<file path="config.mk">
export PLATFORM = asap7
export DESIGN_NAME = mem_arbiter
export DESIGN_NICKNAME = d
export VERILOG_FILES = /design/src/rtl/psp_pkg.sv /design/src/rtl/rr_arb2.sv /design/src/rtl/mem_arbiter.sv
export SDC_FILE = /design/constraint.sdc
export NUM_CORES = 1
export LEC_CHECK = 0
export BUFFER_PORTS_ARGS = -buffer_cell BUFx2_ASAP7_75t_R
export CAP_MARGIN = 20
export CORE_UTILIZATION = 53
export CORNER = WC
export DETAILED_ROUTE_END_ITERATION = 12
export PLACE_DENSITY_LB_ADDON = 0.08
export SLEW_MARGIN = 10
export SYNTH_ARGS = -nofsm -noshare
export SYNTH_HDL_FRONTEND = slang
export SYNTH_HIERARCHICAL = 1
export SYNTH_MINIMUM_KEEP_SIZE = 0
export SYNTH_SLANG_ARGS = --single-unit
</file>
<file path="constraint.sdc">
# times in ps, capacitances in fF
create_clock -name clk -period 2380 [get_ports clk]
set_input_delay 476 -clock clk [delete_from_list [all_inputs] [get_ports clk]]
set_output_delay 476 -clock clk [all_outputs]
set_load 2 [all_outputs]
</file>
<file path="src/rtl/psp_pkg.sv">
// Shared definitions for the two-requester memory arbiter.
package psp_pkg;

  localparam int ADDR_W_DEF = 32;
  localparam int DATA_W_DEF = 32;

  typedef enum logic [1:0] {
    IDLE  = 2'd0,
    ISSUE = 2'd1,
    WAIT  = 2'd2,
    DONE  = 2'd3
  } arb_state_t;

  // One-hot strobe for a requester index.
  function automatic logic [1:0] grant_onehot(input logic idx);
    logic [1:0] oh;
    if (idx) begin
      oh = 2'b10;
    end else begin
      oh = 2'b01;
    end
    return oh;
  endfunction

endpackage

</file>
<file path="src/rtl/rr_arb2.sv">
// Two-way round-robin selector: a lone request wins, a tie goes to the
// requester that was not granted last.
module rr_arb2 (
  input  logic [1:0] req,
  input  logic       last_grant,
  output logic       winner
);

  // Winner selection from the request pattern and previous grant.
  always_comb begin
    winner = 1'b0;
    case (req)
      2'b01:   winner = 1'b0;
      2'b10:   winner = 1'b1;
      2'b11:   winner = ~last_grant;
      default: winner = 1'b0;
    endcase
  end

endmodule

</file>
<file path="src/rtl/mem_arbiter.sv">
// Arbitrates an instruction-side and a data-side requester onto a single
// synchronous memory port with one-cycle read latency.
module mem_arbiter
  import psp_pkg::*;
#(
  parameter int ADDR_W = ADDR_W_DEF,
  parameter int DATA_W = DATA_W_DEF
) (
  input  logic              clk,
  input  logic              rst,
  input  logic [1:0]        req,
  input  logic [1:0]        we,
  input  logic [ADDR_W-1:0] addr0,
  input  logic [ADDR_W-1:0] addr1,
  input  logic [DATA_W-1:0] wdata0,
  input  logic [DATA_W-1:0] wdata1,
  output logic [1:0]        ack,
  output logic [DATA_W-1:0] rdata,
  output logic [ADDR_W-1:0] mem_addr,
  output logic [DATA_W-1:0] mem_wdata,
  output logic              mem_data_en,
  input  logic [DATA_W-1:0] mem_rdata
);

  arb_state_t        state_r;
  arb_state_t        next_state_s;
  logic              winner_s;
  logic              accept_s;
  logic              sel_we_s;
  logic [ADDR_W-1:0] sel_addr_s;
  logic [DATA_W-1:0] sel_wdata_s;
  logic              owner_r;
  logic              we_r;
  logic              last_grant_r;
  logic [1:0]        ack_r;
  logic [DATA_W-1:0] rdata_r;
  logic [ADDR_W-1:0] mem_addr_r;
  logic [DATA_W-1:0] mem_wdata_r;
  logic              mem_data_en_r;

  rr_arb2 u_rr_arb2 (
    .req        (req),
    .last_grant (last_grant_r),
    .winner     (winner_s)
  );

  // A new transaction is accepted only from IDLE; req elsewhere is ignored.
  always_comb begin
    accept_s = (state_r == IDLE) && (req != 2'b00);
  end

  // Mux the winning requester's command fields.
  always_comb begin
    sel_we_s    = 1'b0;
    sel_addr_s  = addr0;
    sel_wdata_s = wdata0;
    if (winner_s) begin
      sel_we_s    = we[1];
      sel_addr_s  = addr1;
      sel_wdata_s = wdata1;
    end else begin
      sel_we_s    = we[0];
      sel_addr_s  = addr0;
      sel_wdata_s = wdata0;
    end
  end

  // Next-state logic: writes skip WAIT, reads spend one cycle there.
  always_comb begin
    next_state_s = state_r;
    case (state_r)
      IDLE: begin
        if (accept_s) begin
          next_state_s = ISSUE;
        end else begin
          next_state_s = IDLE;
        end
      end
      ISSUE: begin
        if (we_r) begin
          next_state_s = DONE;
        end else begin
          next_state_s = WAIT;
        end
      end
      WAIT:    next_state_s = DONE;
      DONE:    next_state_s = IDLE;
      default: next_state_s = IDLE;
    endcase
  end

  // State register.
  always_ff @(posedge clk or posedge rst) begin
    if (rst) begin
      state_r <= IDLE;
    end else begin
      state_r <= next_state_s;
    end
  end

  // Latch the accepted command; the memory address/data registers double as
  // the latched copy, so they hold their value until the next acceptance.
  always_ff @(posedge clk or posedge rst) begin
    if (rst) begin
      owner_r     <= 1'b0;
      we_r        <= 1'b0;
      mem_addr_r  <= {ADDR_W{1'b0}};
      mem_wdata_r <= {DATA_W{1'b0}};
    end else if (accept_s) begin
      owner_r     <= winner_s;
      we_r        <= sel_we_s;
      mem_addr_r  <= sel_addr_s;
      mem_wdata_r <= sel_wdata_s;
    end
  end

  // Write strobe is high for exactly the ISSUE cycle of a write; the async
  // reset drops it immediately if a write is aborted.
  always_ff @(posedge clk or posedge rst) begin
    if (rst) begin
      mem_data_en_r <= 1'b0;
    end else begin
      mem_data_en_r <= accept_s & sel_we_s;
    end
  end

  // Capture read data at the end of WAIT; writes leave it untouched.
  always_ff @(posedge clk or posedge rst) begin
    if (rst) begin
      rdata_r <= {DATA_W{1'b0}};
    end else if (state_r == WAIT) begin
      rdata_r <= mem_rdata;
    end
  end

  // Completion strobe is registered so it is high exactly while in DONE.
  always_ff @(posedge clk or posedge rst) begin
    if (rst) begin
      ack_r <= 2'b00;
    end else if (next_state_s == DONE) begin
      ack_r <= grant_onehot(owner_r);
    end else begin
      ack_r <= 2'b00;
    end
  end

  // Round-robin history; reset value lets requester 0 win the first tie.
  always_ff @(posedge clk or posedge rst) begin
    if (rst) begin
      last_grant_r <= 1'b1;
    end else if (state_r == DONE) begin
      last_grant_r <= owner_r;
    end
  end

  assign ack         = ack_r;
  assign rdata       = rdata_r;
  assign mem_addr    = mem_addr_r;
  assign mem_wdata   = mem_wdata_r;
  assign mem_data_en = mem_data_en_r;

endmodule

</file>
<file path="asap7_excerpts/config.mk">
# Excerpt of asap7/config.mk
# A value set with ?= is a default, which the design's own settings replace.
export DONT_USE_CELLS          = *x1p*_ASAP7* *xp*_ASAP7*
export DONT_USE_CELLS          += SDF* ICG*
export MIN_ROUTING_LAYER       ?= M2
export MIN_CLK_ROUTING_LAYER   ?= M4
export MAX_ROUTING_LAYER       ?= M7
</file>
<file path="asap7_excerpts/tech.lef">
# Excerpt of asap7/lef/asap7_tech_1x_201209.lef
LAYER M1
  TYPE ROUTING ;
  DIRECTION VERTICAL ;
  PITCH 0.036 ;
  WIDTH 0.018 ;
END M1
LAYER M2
  TYPE ROUTING ;
  DIRECTION HORIZONTAL ;
  WIDTH 0.018 ;
  PITCH 0.045 0.036 ;
END M2
LAYER M3
  TYPE ROUTING ;
  DIRECTION VERTICAL ;
  PITCH 0.036 ;
  WIDTH 0.018 ;
END M3
LAYER M4
  TYPE ROUTING ;
  DIRECTION HORIZONTAL ;
  PITCH 0.048 ;
  WIDTH 0.024 ;
END M4
LAYER M5
  TYPE ROUTING ;
  DIRECTION VERTICAL ;
  PITCH 0.048 ;
  WIDTH 0.024 ;
END M5
LAYER M6
  TYPE ROUTING ;
  DIRECTION HORIZONTAL ;
  PITCH 0.064 ;
  WIDTH 0.032 ;
END M6
LAYER M7
  TYPE ROUTING ;
  DIRECTION VERTICAL ;
  PITCH 0.064 ;
  WIDTH 0.032 ;
  TYPE ROUTING ;
  DIRECTION VERTICAL ;
END M7
# Excerpt of asap7/lef/asap7sc7p5t_28_R_1x_220121a.lef
SITE asap7sc7p5t
  CLASS CORE ;
  SIZE 0.054 BY 0.270 ;
END asap7sc7p5t
</file>
<file path="asap7_excerpts/setRC.tcl">
# Excerpt of asap7/setRC.tcl
# Resistance in kohm and capacitance in fF, per um of wire. Final timing uses extracted values instead.
set_layer_rc -layer M2 -resistance 4.62311E-02 -capacitance 1.84542E-01
set_layer_rc -layer M3 -resistance 3.63251E-02 -capacitance 1.53955E-01
set_layer_rc -layer M4 -resistance 2.03083E-02 -capacitance 1.89434E-01
set_layer_rc -layer M5 -resistance 1.93005E-02 -capacitance 1.71593E-01
set_layer_rc -layer M6 -resistance 1.18619E-02 -capacitance 1.76146E-01
set_layer_rc -layer M7 -resistance 1.25311E-02 -capacitance 1.47030E-01
set_wire_rc -signal -resistance 3.23151E-02 -capacitance 1.73323E-01
set_wire_rc -clock -resistance 5.13971E-02 -capacitance 1.44549E-01
</file>
<file path="asap7_excerpts/cells.lib">
/* Parts of the Liberty data used for synthesis and timing (excerpt, values as in the source). It
   holds, for a selection of cell families, the type with the most total area after synthesis of the
   first run. It also covers part of the worst setup path after layout of the first run. Some of
   that path's arcs have their delay table, in full. Where several tables fit an arc's edges, the
   slowest sets its delay; tables that set no delay on this path are left out. Further tables are
   examples, with their first few index points only. Units and nominal conditions, the same in each
   file, are given once. Other cells, attributes and tables are omitted. */
/* asap7/lib/NLDM/asap7sc7p5t_AO_RVT_SS_nldm_211120.lib.gz */
library (asap7sc7p5t_AO_RVT_SS_nldm_211120) {
  delay_model : table_lookup;
  capacitive_load_unit (1,ff);
  leakage_power_unit : "1pW";
  time_unit : "1ps";
  voltage_unit : "1V";
  nom_temperature : 100;
  nom_voltage : 0.63;
  operating_conditions (PVT_0P63V_100C) {
    process : 1;
    temperature : 100;
    voltage : 0.63;
  }
  power_lut_template (power_template_7x7_x1) {
    variable_1 : input_transition_time;
    variable_2 : total_output_net_capacitance;
  }
  cell (AOI21x1_ASAP7_75t_R) {
    area : 0.11664;
    leakage_power () {
      value : 1808.77;
    }
    pin (Y) {
      direction : output;
      function : "(!A1 * !B) + (!A2 * !B)";
      max_capacitance : 23.04;
      internal_power () {
        related_pin : "B";
        when : "(!A1 * !A2)";
        rise_power (power_template_7x7_x1) {
          index_1 ("5, 10");
          index_2 ("0.36, 0.72");
          values ( \
            "0.200652, 0.203109", \
            "0.197194, 0.198497" \
          );
        }
      }
    }
    pin (A1) {
      direction : input;
      capacitance : 1.02945;
    }
    pin (A2) {
      direction : input;
      capacitance : 0.885352;
    }
    pin (B) {
      direction : input;
      capacitance : 1.06635;
    }
  }
}
/* asap7/lib/NLDM/asap7sc7p5t_INVBUF_RVT_SS_nldm_220122.lib.gz */
library (asap7sc7p5t_INVBUF_RVT_SS_nldm_211120) {
  lu_table_template (delay_template_7x7_x1) {
    variable_1 : input_net_transition;
    variable_2 : total_output_net_capacitance;
  }
  cell (INVx2_ASAP7_75t_R) {
    area : 0.05832;
    pin (Y) {
      direction : output;
      function : "!A";
      max_capacitance : 92.16;
      timing () {
        related_pin : "A";
        timing_sense : negative_unate;
        timing_type : combinational;
        cell_fall (delay_template_7x7_x1) {
          index_1 ("5, 10, 20, 40, 80, 160, 320");
          index_2 ("1.44, 2.88, 5.76, 11.52, 23.04, 46.08, 92.16");
          values ( \
            "7.64839, 11.1772, 18.1694, 32.1173, 59.9632, 115.725, 227.122", \
            "9.46342, 13.0007, 20.0403, 33.9318, 61.8148, 117.44, 228.859", \
            "12.669, 16.7959, 23.8112, 37.7325, 65.6073, 121.241, 232.515", \
            "17.0873, 22.8326, 31.5101, 45.5291, 73.4547, 129.268, 240.304", \
            "23.0666, 31.2309, 43.3065, 60.842, 88.9141, 143.928, 254.577", \
            "31.041, 42.288, 59.2652, 84.1483, 119.386, 175.811, 286.956", \
            "41.5641, 57.5085, 81.2322, 115.708, 165.692, 236.708, 349.171" \
          );
        }
      }
    }
    pin (A) {
      direction : input;
      capacitance : 1.10936;
    }
  }
}
/* asap7/lib/NLDM/asap7sc7p5t_OA_RVT_SS_nldm_211120.lib.gz */
library (asap7sc7p5t_OA_RVT_SS_nldm_211120) {
  lu_table_template (delay_template_7x7_x1) {
    variable_1 : input_net_transition;
    variable_2 : total_output_net_capacitance;
  }
  cell (OA211x2_ASAP7_75t_R) {
    area : 0.11664;
    leakage_power () {
      value : 2244.72;
    }
    pin (Y) {
      direction : output;
      function : "(A1 * B * C) + (A2 * B * C)";
      max_capacitance : 92.16;
      timing () {
        related_pin : "C";
        timing_sense : positive_unate;
        timing_type : combinational;
        when : "(A1 * A2 * B)";
        cell_fall (delay_template_7x7_x1) {
          index_1 ("5, 10, 20, 40, 80, 160, 320");
          index_2 ("1.44, 2.88, 5.76, 11.52, 23.04, 46.08, 92.16");
          values ( \
            "55.3076, 61.622, 71.4805, 87.7391, 116.997, 173.55, 285.534", \
            "56.8892, 63.1709, 73.0247, 89.2667, 118.586, 175.052, 287.016", \
            "60.2558, 66.5479, 76.3532, 92.6877, 122.004, 178.452, 290.452", \
            "67.6786, 73.9354, 83.786, 100.105, 129.462, 185.945, 297.911", \
            "82.7357, 88.9136, 98.7675, 115.105, 144.441, 200.895, 312.886", \
            "109.168, 115.834, 126.065, 142.508, 171.878, 228.248, 340.224", \
            "146.833, 154.321, 165.662, 183.218, 213.314, 269.73, 381.673" \
          );
        }
      }
    }
    pin (A1) {
      direction : input;
      capacitance : 0.452518;
    }
    pin (A2) {
      direction : input;
      capacitance : 0.481403;
    }
    pin (B) {
      direction : input;
      capacitance : 0.364942;
    }
    pin (C) {
      direction : input;
      capacitance : 0.375156;
    }
  }
}
/* asap7/lib/NLDM/asap7sc7p5t_SEQ_RVT_SS_nldm_220123.lib */
library (asap7sc7p5t_SEQ_RVT_SS_nldm_220123) {
  power_lut_template (passive_power_template_7x1) {
    variable_1 : input_transition_time;
  }
  cell (DFFASRHQNx1_ASAP7_75t_R) {
    area : 0.37908;
    leakage_power () {
      value : 4004.39;
    }
    pin (QN) {
      direction : output;
      function : "IQN";
      max_capacitance : 46.08;
    }
    pin (CLK) {
      direction : input;
      capacitance : 0.433982;
      internal_power () {
        when : "(!D * !RESETN * !SETN * !QN)";
        rise_power (passive_power_template_7x1) {
          index_1 ("5, 10");
          values ( \
            "0.212268, 0.210696" \
          );
        }
      }
    }
    pin (D) {
      direction : input;
      capacitance : 0.527811;
    }
    pin (RESETN) {
      direction : input;
      capacitance : 0.704025;
    }
    pin (SETN) {
      direction : input;
      capacitance : 1.02641;
    }
    ff (IQN,IQNN) {
      clear : "!SETN";
      clocked_on : "CLK";
      next_state : "!D";
      preset : "!RESETN";
    }
  }
}
/* asap7/lib/NLDM/asap7sc7p5t_SIMPLE_RVT_SS_nldm_211120.lib.gz */
library (asap7sc7p5t_SIMPLE_RVT_SS_nldm_211120) {
  lu_table_template (delay_template_7x7_x1) {
    variable_1 : input_net_transition;
    variable_2 : total_output_net_capacitance;
  }
  cell (NAND2x1_ASAP7_75t_R) {
    area : 0.08748;
    pin (Y) {
      direction : output;
      function : "(!A) + (!B)";
      max_capacitance : 46.08;
      timing () {
        related_pin : "A";
        timing_sense : negative_unate;
        timing_type : combinational;
        cell_fall (delay_template_7x7_x1) {
          index_1 ("5, 10, 20, 40, 80, 160, 320");
          index_2 ("0.72, 1.44, 2.88, 5.76, 11.52, 23.04, 46.08");
          values ( \
            "10.402, 13.6025, 19.934, 32.554, 57.7606, 108.158, 208.919", \
            "12.0322, 15.2586, 21.6163, 34.2424, 59.4611, 109.865, 210.637", \
            "14.6827, 18.1063, 24.5065, 37.1576, 62.3612, 112.783, 213.525", \
            "18.3263, 22.4295, 29.7093, 42.6, 67.7948, 118.3, 218.948", \
            "23.3257, 28.7459, 37.6811, 52.6073, 78.271, 128.941, 229.611", \
            "28.8695, 36.6375, 48.7152, 67.6634, 98.083, 150.588, 250.867", \
            "33.6787, 45.0014, 62.3365, 88.6727, 127.749, 188.975, 294.827" \
          );
        }
      }
    }
    pin (A) {
      direction : input;
      capacitance : 0.924899;
    }
    pin (B) {
      direction : input;
      capacitance : 0.924444;
    }
  }
}
</file>
## After elaboration in Yosys (flattened, before gate mapping)

Cells that the tools add are included.

- Bits in registers: 104
- Word-level logic and storage cells: 29
- Output and inout port bits: 99
- Bits of input ports: 166

- Reduce and logical (&&, ||, !) cells: 3
- Mux-type cells: 9
- Equal/unequal tests: 6
- Bitwise logic cells: 2

Operator list:

| cell | count |
|---|---|
| 32-bit two-way mux | 2 |
| 2-bit equality test (second input constant) | 5 |
| 2-bit case mux with 4 select lines | 1 |
| 2-bit two-way mux | 2 |
| 1-bit two-way mux | 3 |
| 2-bit by 1-bit equality test with 1-bit output (second input constant) | 1 |
| 2-bit logical NOT | 1 |
| 1-bit case mux with 2 select lines | 1 |
| 2-bit nonzero test | 1 |
| 1-bit AND | 1 |
| 1-bit logical AND | 1 |
| 1-bit inverter | 1 |

## Longest topological paths before layout

Gate-level depths: netlist of the first run.

- Word-level depth: 6
- Depth in mapped cells: 7

## By module

The synthesis of the first run kept the hierarchy.

By module, submodules not included:

| module | cells each | instances | area an instance (µm²) | seq. area each (µm²) |
|---|---|---|---|---|
| mem_arbiter | 587 | 1 | 78.353 | 39.424 |
| rr_arb2 | 2 | 1 | 0.175 | 0.000 |

## Worst setup path after synthesis of the first run

OpenSTA, ideal clock, no wires.

- Path type: input port to flip-flop
- Start: in req[1]
- End: reg mem_addr_r[24] (netlist: mem_addr[24])
- Buffers on the path: 2
- Setup slack: 1628.7 ps
- Library setup time: 37.8 ps
- Cell stages on the path: 7
- Data arrival time: 713.5 ps
- Cell sequence: INVx2 -> AOI21x1 -> BUFx2 -> BUFx2 -> NAND2x1 -> OA211x2 -> AOI21x1

- Longest elaborated chain between the ends: 3

Ends and longest elaborated chain:

| what | RTL line | text |
|---|---|---|
| start: declaration | mem_arbiter.sv:11 | `input logic [1:0] req,` |
| 2-bit equality test | rr_arb2.sv:12 | `case (req)` |
| 1-bit case mux with 2 select lines (*) | rr_arb2.sv:12 |  |
| named net winner_s | mem_arbiter.sv:27 | `logic winner_s;` |
| 32-bit two-way mux (*) | mem_arbiter.sv:57 | `if (winner_s) begin` |
| end signal: assignment | mem_arbiter.sv:107 | `mem_addr_r <= {ADDR_W{1'b0}};` |
| end signal: assignment | mem_arbiter.sv:112 | `mem_addr_r <= sel_addr_s;` |
| end: declaration | mem_arbiter.sv:37 | `logic [ADDR_W-1:0] mem_addr_r;` |

The timed path passes the listed nets; every way through them passes the cells marked *.
A chain may end at the register's enable or synchronous reset.

## Final worst setup path of the first run

- Start: in req[1]
- End: reg mem_addr_r[7] (netlist: mem_addr[7])

The elaborated chain is that of the path after synthesis.

## Cells and area after synthesis of the first run, for the excerpt's cell types

Instances and area:

| cell type | count | area of all instances (µm²) |
|---|---|---|
| DFFASRHQNx1 | 104 | 39.424 |
| AOI21x1 | 65 | 7.582 |
| OA211x2 | 65 | 7.582 |
| NAND2x1 | 65 | 5.686 |
| INVx2 | 1 | 0.058 |
| types not in the excerpt (14) | 289 | 18.196 |
| total | 589 | 78.528 |

## Cell delays on the worst setup path of the routed design of the first run

Extracted parasitics: loads include the wires, and delays are computed at the effective capacitance, not at the whole load.

- Path type: input port to flip-flop
- Input arrival: 476.0 ps

Arcs:

| cell type | arc | edge in and out | input wire delay (ps) | input transition (ps) | output load (fF) | cell delay (ps) | arrival at the output (ps) |
|---|---|---|---|---|---|---|---|
| BUFx2 | A to Y | rise to rise | 0.0 | 0.1 | 3.07 | 28.3 | 504.3 |
| INVx2 | A to Y | rise to fall | 0.3 | 28.3 | 1.14 | 13.5 | 518.1 |
| AOI21x1 | B to Y | fall to rise | 0.1 | 12.7 | 0.62 | 16.6 | 534.8 |
| BUFx5 | A to Y | rise to rise | 0.0 | 22.4 | 67.63 | 98.0 | 632.8 |
| BUFx2 | A to Y | rise to rise | 29.9 | 242.1 | 8.58 | 95.9 | 758.7 |
| BUFx12 | A to Y | rise to rise | 0.5 | 72.4 | 16.03 | 59.8 | 819.0 |
| BUFx10 | A to Y | rise to rise | 0.8 | 33.2 | 14.71 | 43.5 | 863.3 |
| NAND2x1 | A to Y | rise to fall | 5.2 | 36.1 | 0.43 | 16.0 | 884.5 |
| OA211x2 | C to Y | fall to fall | 0.0 | 12.3 | 1.14 | 56.3 | 940.9 |
| AOI21x1 | B to Y | fall to rise | 0.1 | 24.8 | 0.60 | 19.8 | 960.8 |

- Data arrival time: 960.8 ps
- Data required time: 2439.4 ps
- Setup slack: 1478.5 ps

==> flow_summary.ini, run 1 <==
[floorplanning]
die_h_um = 14.2
start_util = 0.546
row_count = 44
dieWidth_um = 14.2
core_um2 = 144
boundaryPins = 265
fp.dieArea_um2 = 201

[cells_and_area]
layout-drive-gt1-share = 0.422
final_nets = 1105
syn_to_final_growth_pct = 33.2
antenna_cells = 0
final_cell_area_um2 = 105

[synthesis]
avgSynthCellArea_um2 = 0.133
ys_types = 19
synth-xor-area-share = 0.00204
synth.ff_latch_count = 104
synth_area_um2 = 78.5
synth_fa_ha_area_frac = 0
yosys_warnings = 33
syn_inst = 589
synth_compound_area_frac = 0.244
yosys.area_share.simple = 0.118
yosysSeqAreaShare = 0.502
synth_comb_area_leader = compound AO/OA/AOI/OAI gates

[global_route]
grt_pass1_wl_um = 2880
grt-ovfl-total = 0
grt_start_max_net_pins = 87
first_global_vias = 6077
track_usage = 0.112

[placed_design]
hpwl_um = 1400
gp_congestion = 0.591
dpl_cell_area_um2 = 103
io_buffer_count = 264

[worst_setup_path]
worstPathMaxFanout = 86
crit_path_end_kind = register
required_ps = 2439
crit_chain = BUFx2, INVx2, AOI21x1, BUFx5, BUFx2, BUFx12, BUFx10, NAND2x1, OA211x2, AOI21x1
worstSetupPathType = input port to register
arrival_ps = 961
start_kind = input port
r2r_slack_ps = 1793
crit_path_max_incr_delay_ps = 98
slowest_stage = BUFx5

[timing]
rsz0062_at_grt = false
setup_tns_ps = 0
fin_crit_ps = 901
hold_viol = 0
finClkSkew_ps = 6.06
finalMaxSlewViolations = 0
setup_viol = 0
fin_crit_sh = 0.379
tightest_slew_ps = 271
fmax_ghz = 1.11
worst_slew_margin_rel = 0.154

[routing]
ant_nets = 0
post-route-drc-count = 0
drtIter0Drc = 260
num_vias = 6372
drt-total-wl_um = 1830
via_per_inst = 6.18
drt-pass1-iter-count = 4
wl_per_cell_um = 1.77

[cts]
numCtsBuffers = 9
cts_sinks = 104
cts_tree = done
cts.path.max_buffers = 2
clk_pin_slew_ps = 41
h-tree-depth = 3
ctsHoldBuffers = 0
insertion_delay_ps = 95
cts_setup_buffers = 0
cts-resized-gates = 0
cts_root_buf = BUFx4

[run]
maxCapViolCount = 0

[power]
power.leakage_nw = 945
ir_drop_mv = 0.764
powerDensity_nw_per_um2 = 2080

[status]
outcome = finished, final reports clean

[hold_path]
hold_class = register to register
critical path: cells and delay by family:
kind,cells,cell delay (ps)
and+or+nand+nor,1,16
AOI/OAI and AO/OA,3,93
buffers and inverters,6,339
layer usage:
| layer | up-vias | track usage | part of all wire | wire (um) |
|---|---|---|---|---|
| M3 | 505 | 0.195 | 0.43 | 780 |
| M1 | 2425 | - | - | - |
| M4 | 151 | 0.0538 | 0.15 | 276 |
| M2 | 3291 | 0.251 | 0.34 | 618 |
| M6 | 0 | 0 | 0 | 0 |
| M5 | 0 | 0.0572 | 0.082 | 150 |
| M7 | - | 0 | 0 | 0 |
sequential cells by signal, indices dropped and copies added, names as in the netlist:
name,flops
ack,2
owner_r,1
mem_data_en,1
last_grant_r,1
mem_addr,32
state_r,2
rdata,32
mem_wdata,32
we_r,1
layout by cell type, fill, tap and decap left out:
master       count
AND2x2           3
AND3x1           1
AO21x1           1
AOI21x1         65
BUFx10           3
BUFx12           1
BUFx2          270
BUFx4            9
BUFx5            2
DFFASRHQNx1    104
INVx1          168
INVx2            1
INVx3            2
INVx4            3
NAND2x1         65
NOR2x1           2
OA211x2         65
OA21x2          37
OAI21x1          1
OR2x2            1
OR3x1           34
TIEHIx1        104
XOR2x2           1
report_power, final:
group	leakage, nW	switching [mW]	internal (mW)
Clock	28.3	0.0130	0.00873
Sequential	273	0.0122	0.0734
Combinational	644	0.0577	0.0516
through the flow:
step / hold slack [ps] / util / std cells / setup WS, ps / power (mW)
floorplan: 80.7 / - / 692 / 1271 / 0.165
global placement: 82.7 / 0.713 / 1014 / 1387 / 0.195
detailed placement: 83.7 / 0.713 / 1014 / 1373 / 0.197
CTS: 82.9 / 0.725 / 1029 / 1479 / 0.218
global route: 85.7 / 0.728 / 1031 / 1471 / 0.226
finish: 81.8 / 0.728 / 1031 / 1479 / 0.217
cell type report:
class	instances	area [um^2]
flip-flops and latches	104	39.4
fillers	777	39.1
multi-input cells	276	28.6
repair buffers	274	20.4
inverters	170	7.49
tie cells	104	4.55
well taps	88	2.57
clock buffers	11	1.33
clock inverters	4	0.321
cell families after synthesis:
logic type	count (synthesis)
other	1
buffers and inverters	208
AO/OA/AOI/OAI	169
flip-flops	104
XOR/XNOR	1
AND/OR/NAND/NOR	106
path summary, 6_finish.rpt:
kind / end / cells after the start / start
setup reg to reg: mem_addr[4] / 9 / last_grant_r
max in group asynchronous: last_grant_r / 3 / rst
setup / recovery: mem_addr[7] / 10 / req[1]
hold reg to reg: mem_addr[21] / 1 / mem_addr[21]
min in group asynchronous: rdata[20] / 2 / rst
hold / removal: mem_addr[21] / 1 / mem_addr[21]
cells in the mapped netlist:
cell         instances  area (um^2)
AND2x2               3        0.262
AND3x1               1       0.0875
AO21x1               1       0.0875
AOI21x1             65         7.58
BUFx12f              1        0.262
BUFx2               36         2.62
BUFx6f               1        0.146
DFFASRHQNx1        104         39.4
INVx1              169         7.39
INVx2                1       0.0583
NAND2x1             65         5.69
NOR2x1               2        0.175
OA211x2             65         7.58
OA21x2              37         3.78
OAI21x1              1        0.117
OR2x2                1       0.0875
OR3x1               34         2.97
TIEHIx1              1       0.0437
XOR2x2               1        0.160
(Power assumes the default switching activity.)
==> run 2, diff against run 1 <==
- ABC_AREA: unset -> 1
- CORE_UTILIZATION: 53 -> 52
- clock period: 2380 -> 940 ps (I/O delays scaled with it)
==> run 2 against run 1 <==
  * Global-route usage down 1.3 points
  * Routed wire length rose by 1.6%
  * Synthesized area up 17%
  * Final cell count up 14%
  * Clock power grew to 2.6 times the previous value
  * Setup slack worse by 1100 ps
  * Sequential share of layout area decreased by 4.2 points
  * Sequential power rose by 140%
  * First-iteration DRC count decreased by 46%
  * Flip-flop and latch count stayed put
  * Total power grew to 2.7 times the previous value
  * Critical endpoint is now ack[1]
==> flow_summary.ini, run 2 <==
[cells_and_area]
stdcell_count = 1179
layout-drive-gt1-share = 0.335
final_cell_area_um2 = 118
antenna_cells = 0
syn_to_final_growth_pct = 28.6
final_nets = 1244
fillers = 1067
layout_common_cells = 269 x BUFx2, 173 x INVx1, 165 x OAI21x1
mostFrequentLayoutCell = BUFx2

[synthesis]
synth_top_area_frac = 0.431
synth_common_cells = 174 x INVx1, 165 x OAI21x1, 163 x NAND2x1, 104 x DFFASRHQNx1, 64 x OR2x2
synth.ff_latch_count = 104
ys.flop_type = DFFASRHQNx1
yosys_warnings = 33
yosysTopAreaCell = DFFASRHQNx1
synth_area_um2 = 91.5
avgSynthCellArea_um2 = 0.125
synth-async-reset-ratio = 1.00
syn_inst = 731
synth.area.top_cells = DFFASRHQNx1 43%, OAI21x1 21%, NAND2x1 16%
ys_types = 18
synth.most_common_cell = INVx1
yosysSeqAreaShare = 0.431

[floorplanning]
die_h_um = 15.3
start_util = 0.534
boundaryPins = 265
dieWidth_um = 15.3
fp.dieArea_um2 = 233
core_um2 = 171
row_count = 48

[placed_design]
dpl_cell_area_um2 = 115
hpwl_um = 1480
gp_congestion = 0.565
io_buffer_count = 264
dp.cells = 1162

[timing]
finClkSkew_ps = 6.92
fin_crit_sh = 0.546
tightest_slew_ps = 248
rsz0062_at_grt = false
whs_ps = 80.1
setup_tns_ps = 0
worst_slew_margin_rel = 0.226
fmax_ghz = 1.95
finalMaxSlewViolations = 0
hold_viol = 0
setup_viol = 0
fin_crit_ps = 513

[worst_setup_path]
crit_top_cell = INVx1
crit_path_max_incr_delay_ps = 145
worstPathMaxFanout = 27
crit_chain = INVx1, NOR2x1, BUFx2, INVx1, AOI21x1
start_kind = register
worst-path-buf-inv = 3
required_ps = 1007
crit_path_end_kind = register
slowest_stage = BUFx2
arrival_ps = 581
worstSetupPathType = register to register
cp_top_family = buffers and inverters

[power]
ir_drop_mv = 1.63
power.leakage_nw = 1020
power_mw = 0.584
powerDensity_nw_per_um2 = 4960

[routing]
drt-pass1-iter-count = 4
post-route-drc-count = 0
via_per_inst = 5.68
wl_per_cell_um = 1.57
ant_nets = 0
num_vias = 6694
drtIter0Drc = 141
drt-total-wl_um = 1860

[cts]
cts_setup_buffers = 0
cts-resized-gates = 0
cts_root_buf = BUFx4
h-tree-depth = 3
cts_tree = done
numCtsBuffers = 9
cts_sinks = 104
ctsHoldBuffers = 0
clk_pin_slew_ps = 46
cts.path.max_buffers = 2
insertion_delay_ps = 97

[global_route]
grt-ovfl-total = 0
first_global_vias = 6438
track_usage = 0.0989
grt_pass1_wl_um = 2980
grt_start_max_net_pins = 84

[hold_path]
hold_class = register to register

[run]
maxCapViolCount = 0

[status]
outcome = finished, final reports clean
==> run 2: metal layers <==
| layer | routed length (um) | part of all wire | track usage | vias up |
|---|---|---|---|---|
| M1 | - | - | - | 2737 |
| M7 | 0 | 0 | 0 | - |
| M3 | 848 | 0.46 | 0.190 | 430 |
| M4 | 249 | 0.13 | 0.0429 | 148 |
| M5 | 127 | 0.068 | 0.0411 | 0 |
| M6 | 0 | 0 | 0 | 0 |
| M2 | 629 | 0.34 | 0.215 | 3379 |
==> run 2: per-stage QoR <==
| step | utilization | worst slack, ps |
|---|---|---|
| floorplan | - | 119 |
| global placement | 0.674 | 401 |
| detailed placement | 0.674 | 396 |
| CTS | 0.685 | 423 |
| global route | 0.687 | 403 |
| finish | 0.687 | 427 |
==> run 2: path summary, 6_finish.rpt <==
path,startpoint,endpoint,slack (ps),cells after the start
setup reg to reg,state_r[0],ack[1],427,5
hold reg to reg,rdata[0],rdata[0],80,1
setup / recovery,state_r[0],ack[1],427,5
hold / removal,rdata[0],rdata[0],80,1
min in group asynchronous,rst,mem_wdata[27],127,2
max in group asynchronous,rst,mem_addr[0],586,3
==> run 2: final cells by class <==
class                   count  area [um^2]  area share
clock buffers              10         1.12     0.00953
repair buffers            276         20.5       0.174
multi-input cells         408         40.8       0.347
clock inverters             6        0.816     0.00693
inverters                 175         7.71      0.0655
tie cells                 104         4.55      0.0386
flip-flops and latches    104         39.4       0.335
well taps                  96         2.80      0.0238
==> run 2: worst register-to-register path: stages (launching register included) <==
cell	delay, ps
DFFASRHQNx1	121
INVx1	39
NOR2x1	94
BUFx2	146
INVx1	60
AOI21x1	24
==> run 2: cells by family after synthesis <==
| kind of cell | count (synthesis) | synth area share |
|---|---|---|
| AO/OA/AOI/OAI | 169 | 0.215 |
| XOR/XNOR | 1 | 0.00175 |
| buffers and inverters | 218 | 0.123 |
| flip-flops | 104 | 0.431 |
| other | 1 | 0.000478 |
| AND/OR/NAND/NOR | 238 | 0.229 |
==> run 2: power by group <==
part,total (mW),switching [mW],internal [mW]
combinational,0.326,0.200,0.125
clock,0.0567,0.0362,0.0205
sequential,0.202,0.0229,0.178
total,0.584,0.259,0.324
==> run 3, diff against run 2 <==
- ABC_AREA: 1 -> 0
- CORE_UTILIZATION: 52 -> 45
- clock period: 940 -> 455 ps (I/O delays scaled with it)
==> run 3 against run 2 <==
  * Maximum frequency up 24%
  * Combinational power up 75%
  * Global-route usage up 0.070 points
  * Sequential share of layout area up 3.7 points
  * Setup slack worse by 390 ps
  * Critical path type unchanged
  * Critical endpoint is now mem_addr[18]
==> flow_summary.ini, run 3 (synthesis results as in run 1) <==
[timing]
setup_slack_ps = 40.3
setup_tns_ps = 0
setup_viol = 0
rsz0062_at_grt = false
hold_viol = 0
worst_slew_margin_rel = 0.393
fmax_ghz = 2.41
finClkSkew_ps = 6.51
fin_crit_ps = 415
finalMaxSlewViolations = 0
tightest_slew_ps = 194
fin_crit_sh = 0.911

[cts]
cts_sinks = 104
cts_root_buf = BUFx4
cts.path.max_buffers = 2
numCtsBuffers = 9
ctsHoldBuffers = 0
cts_setup_buffers = 0
clk_pin_slew_ps = 47
cts-resized-gates = 0
insertion_delay_ps = 96
h-tree-depth = 3
cts_tree = done

[cells_and_area]
antenna_cells = 0
stdcell_count = 1047
mostFrequentLayoutCell = BUFx2
layout-drive-gt1-share = 0.427
final_nets = 1112
final_cell_area_um2 = 106
layout_common_cells = 269 x BUFx2, 168 x INVx1, 104 x DFFASRHQNx1, 104 x TIEHIx1
syn_to_final_growth_pct = 34.9

[routing]
ant_nets = 0
drtIter0Drc = 165
post-route-drc-count = 0
num_vias = 6333
drt-pass1-iter-count = 3
wl_per_cell_um = 1.81
drt-total-wl_um = 1900
via_per_inst = 6.05

[global_route]
grt_pass1_wl_um = 2970
grt_start_max_net_pins = 47
grt-ovfl-total = 0
track_usage = 0.0996
first_global_vias = 6115

[worst_setup_path]
crit_path_end_kind = register
worstRegToRegCells = 4
worstPathMaxFanout = 26
worstSetupPathType = register to register
required_ps = 519
arrival_ps = 479
start_kind = register

[power]
ir_drop_mv = 2.95
pwr-share-clk = 0.105
powerDensity_nw_per_um2 = 10800
switching_share = 0.383
p_comb_frac = 0.502
switching_power_mw = 0.438
power.leakage_nw = 964
seqPwrFrac = 0.393
p_int_mw = 0.702

[placed_design]
dp.cells = 1031
dpl_cell_area_um2 = 104
hpwl_um = 1500
io_buffer_count = 264
gp_congestion = 0.571
pre_cts_ws_ps = 43.1

[floorplanning]
die_h_um = 15.2
core_um2 = 171
row_count = 48
boundaryPins = 265
fp.dieArea_um2 = 231
start_util = 0.460
dieWidth_um = 15.2

[run]
maxCapViolCount = 0

[status]
outcome = finished, final reports clean

[hold_path]
hold_class = input port to asynchronous set/reset pin
run 3: changes by cell type in the layout (fill, tap and decap cells not counted), moves of 5 or more:
cell,before,now
OA21x2,1,37
INVx1,173,168
NAND2x1,163,65
AOI21x1,3,65
OR3x1,0,34
OA211x2,0,65
NOR2x1,7,2
OR2x2,64,1
BUFx6f,0,5
OAI21x1,165,1
run 3: per-layer routing:
layer | up-vias | routed length, um | global-route usage
M7 | - | 0 | 0
M6 | 0 | 0 | 0
M5 | 0 | 160 | 0.0550
M4 | 154 | 246 | 0.0443
M3 | 454 | 820 | 0.176
M2 | 3285 | 668 | 0.222
M1 | 2440 | - | -
run 3: area by class of cell:
class / instances / area [um^2]
Tap cell: 96 / 2.80
Clock buffer: 12 / 1.40
Multi-Input combinational cell: 276 / 28.6
Tie cell: 104 / 4.55
Inverter: 170 / 7.49
Sequential cell: 104 / 39.4
Clock inverter: 4 / 0.612
Timing Repair Buffer: 281 / 21.1
Fill cell: 1004 / 64.8
run 3: through the flow:
step,power (mW),hold WS [ps],util
floorplan,0.861,80.7,-
global placement,1.02,82.7,0.609
detailed placement,1.03,83.7,0.609
CTS,1.15,23.2,0.620
global route,1.19,16.6,0.620
finish,1.14,20.0,0.620
run 3: path summary, 6_finish.rpt:
| path | start | end | slack [ps] |
|---|---|---|---|
| max reg2reg | state_r[0] | mem_addr[18] | 40 |
| max | state_r[0] | mem_addr[18] | 40 |
| min | rst | rdata[21] | 20 |
| max in group asynchronous | rst | mem_addr[4] | 272 |
| min reg2reg | mem_addr[16] | mem_addr[16] | 82 |
| min in group clk | addr0[6] | mem_addr[6] | 40 |
run 3: worst max-delay path, stage by stage (launching register included):
cell,delay [ps]
DFFASRHQNx1,129
OA211x2,82
BUFx2,64
OA211x2,83
AOI21x1,20
run 3: power by group through the flow:
stage	logic (mW)	registers [mW]	clock network, mW
final	0.572	0.448	0.120
after global routing	0.604	0.455	0.129
after CTS	0.578	0.449	0.123
after detailed placement	0.576	0.456	0
after global placement	0.569	0.454	0
after floorplan	0.414	0.447	0
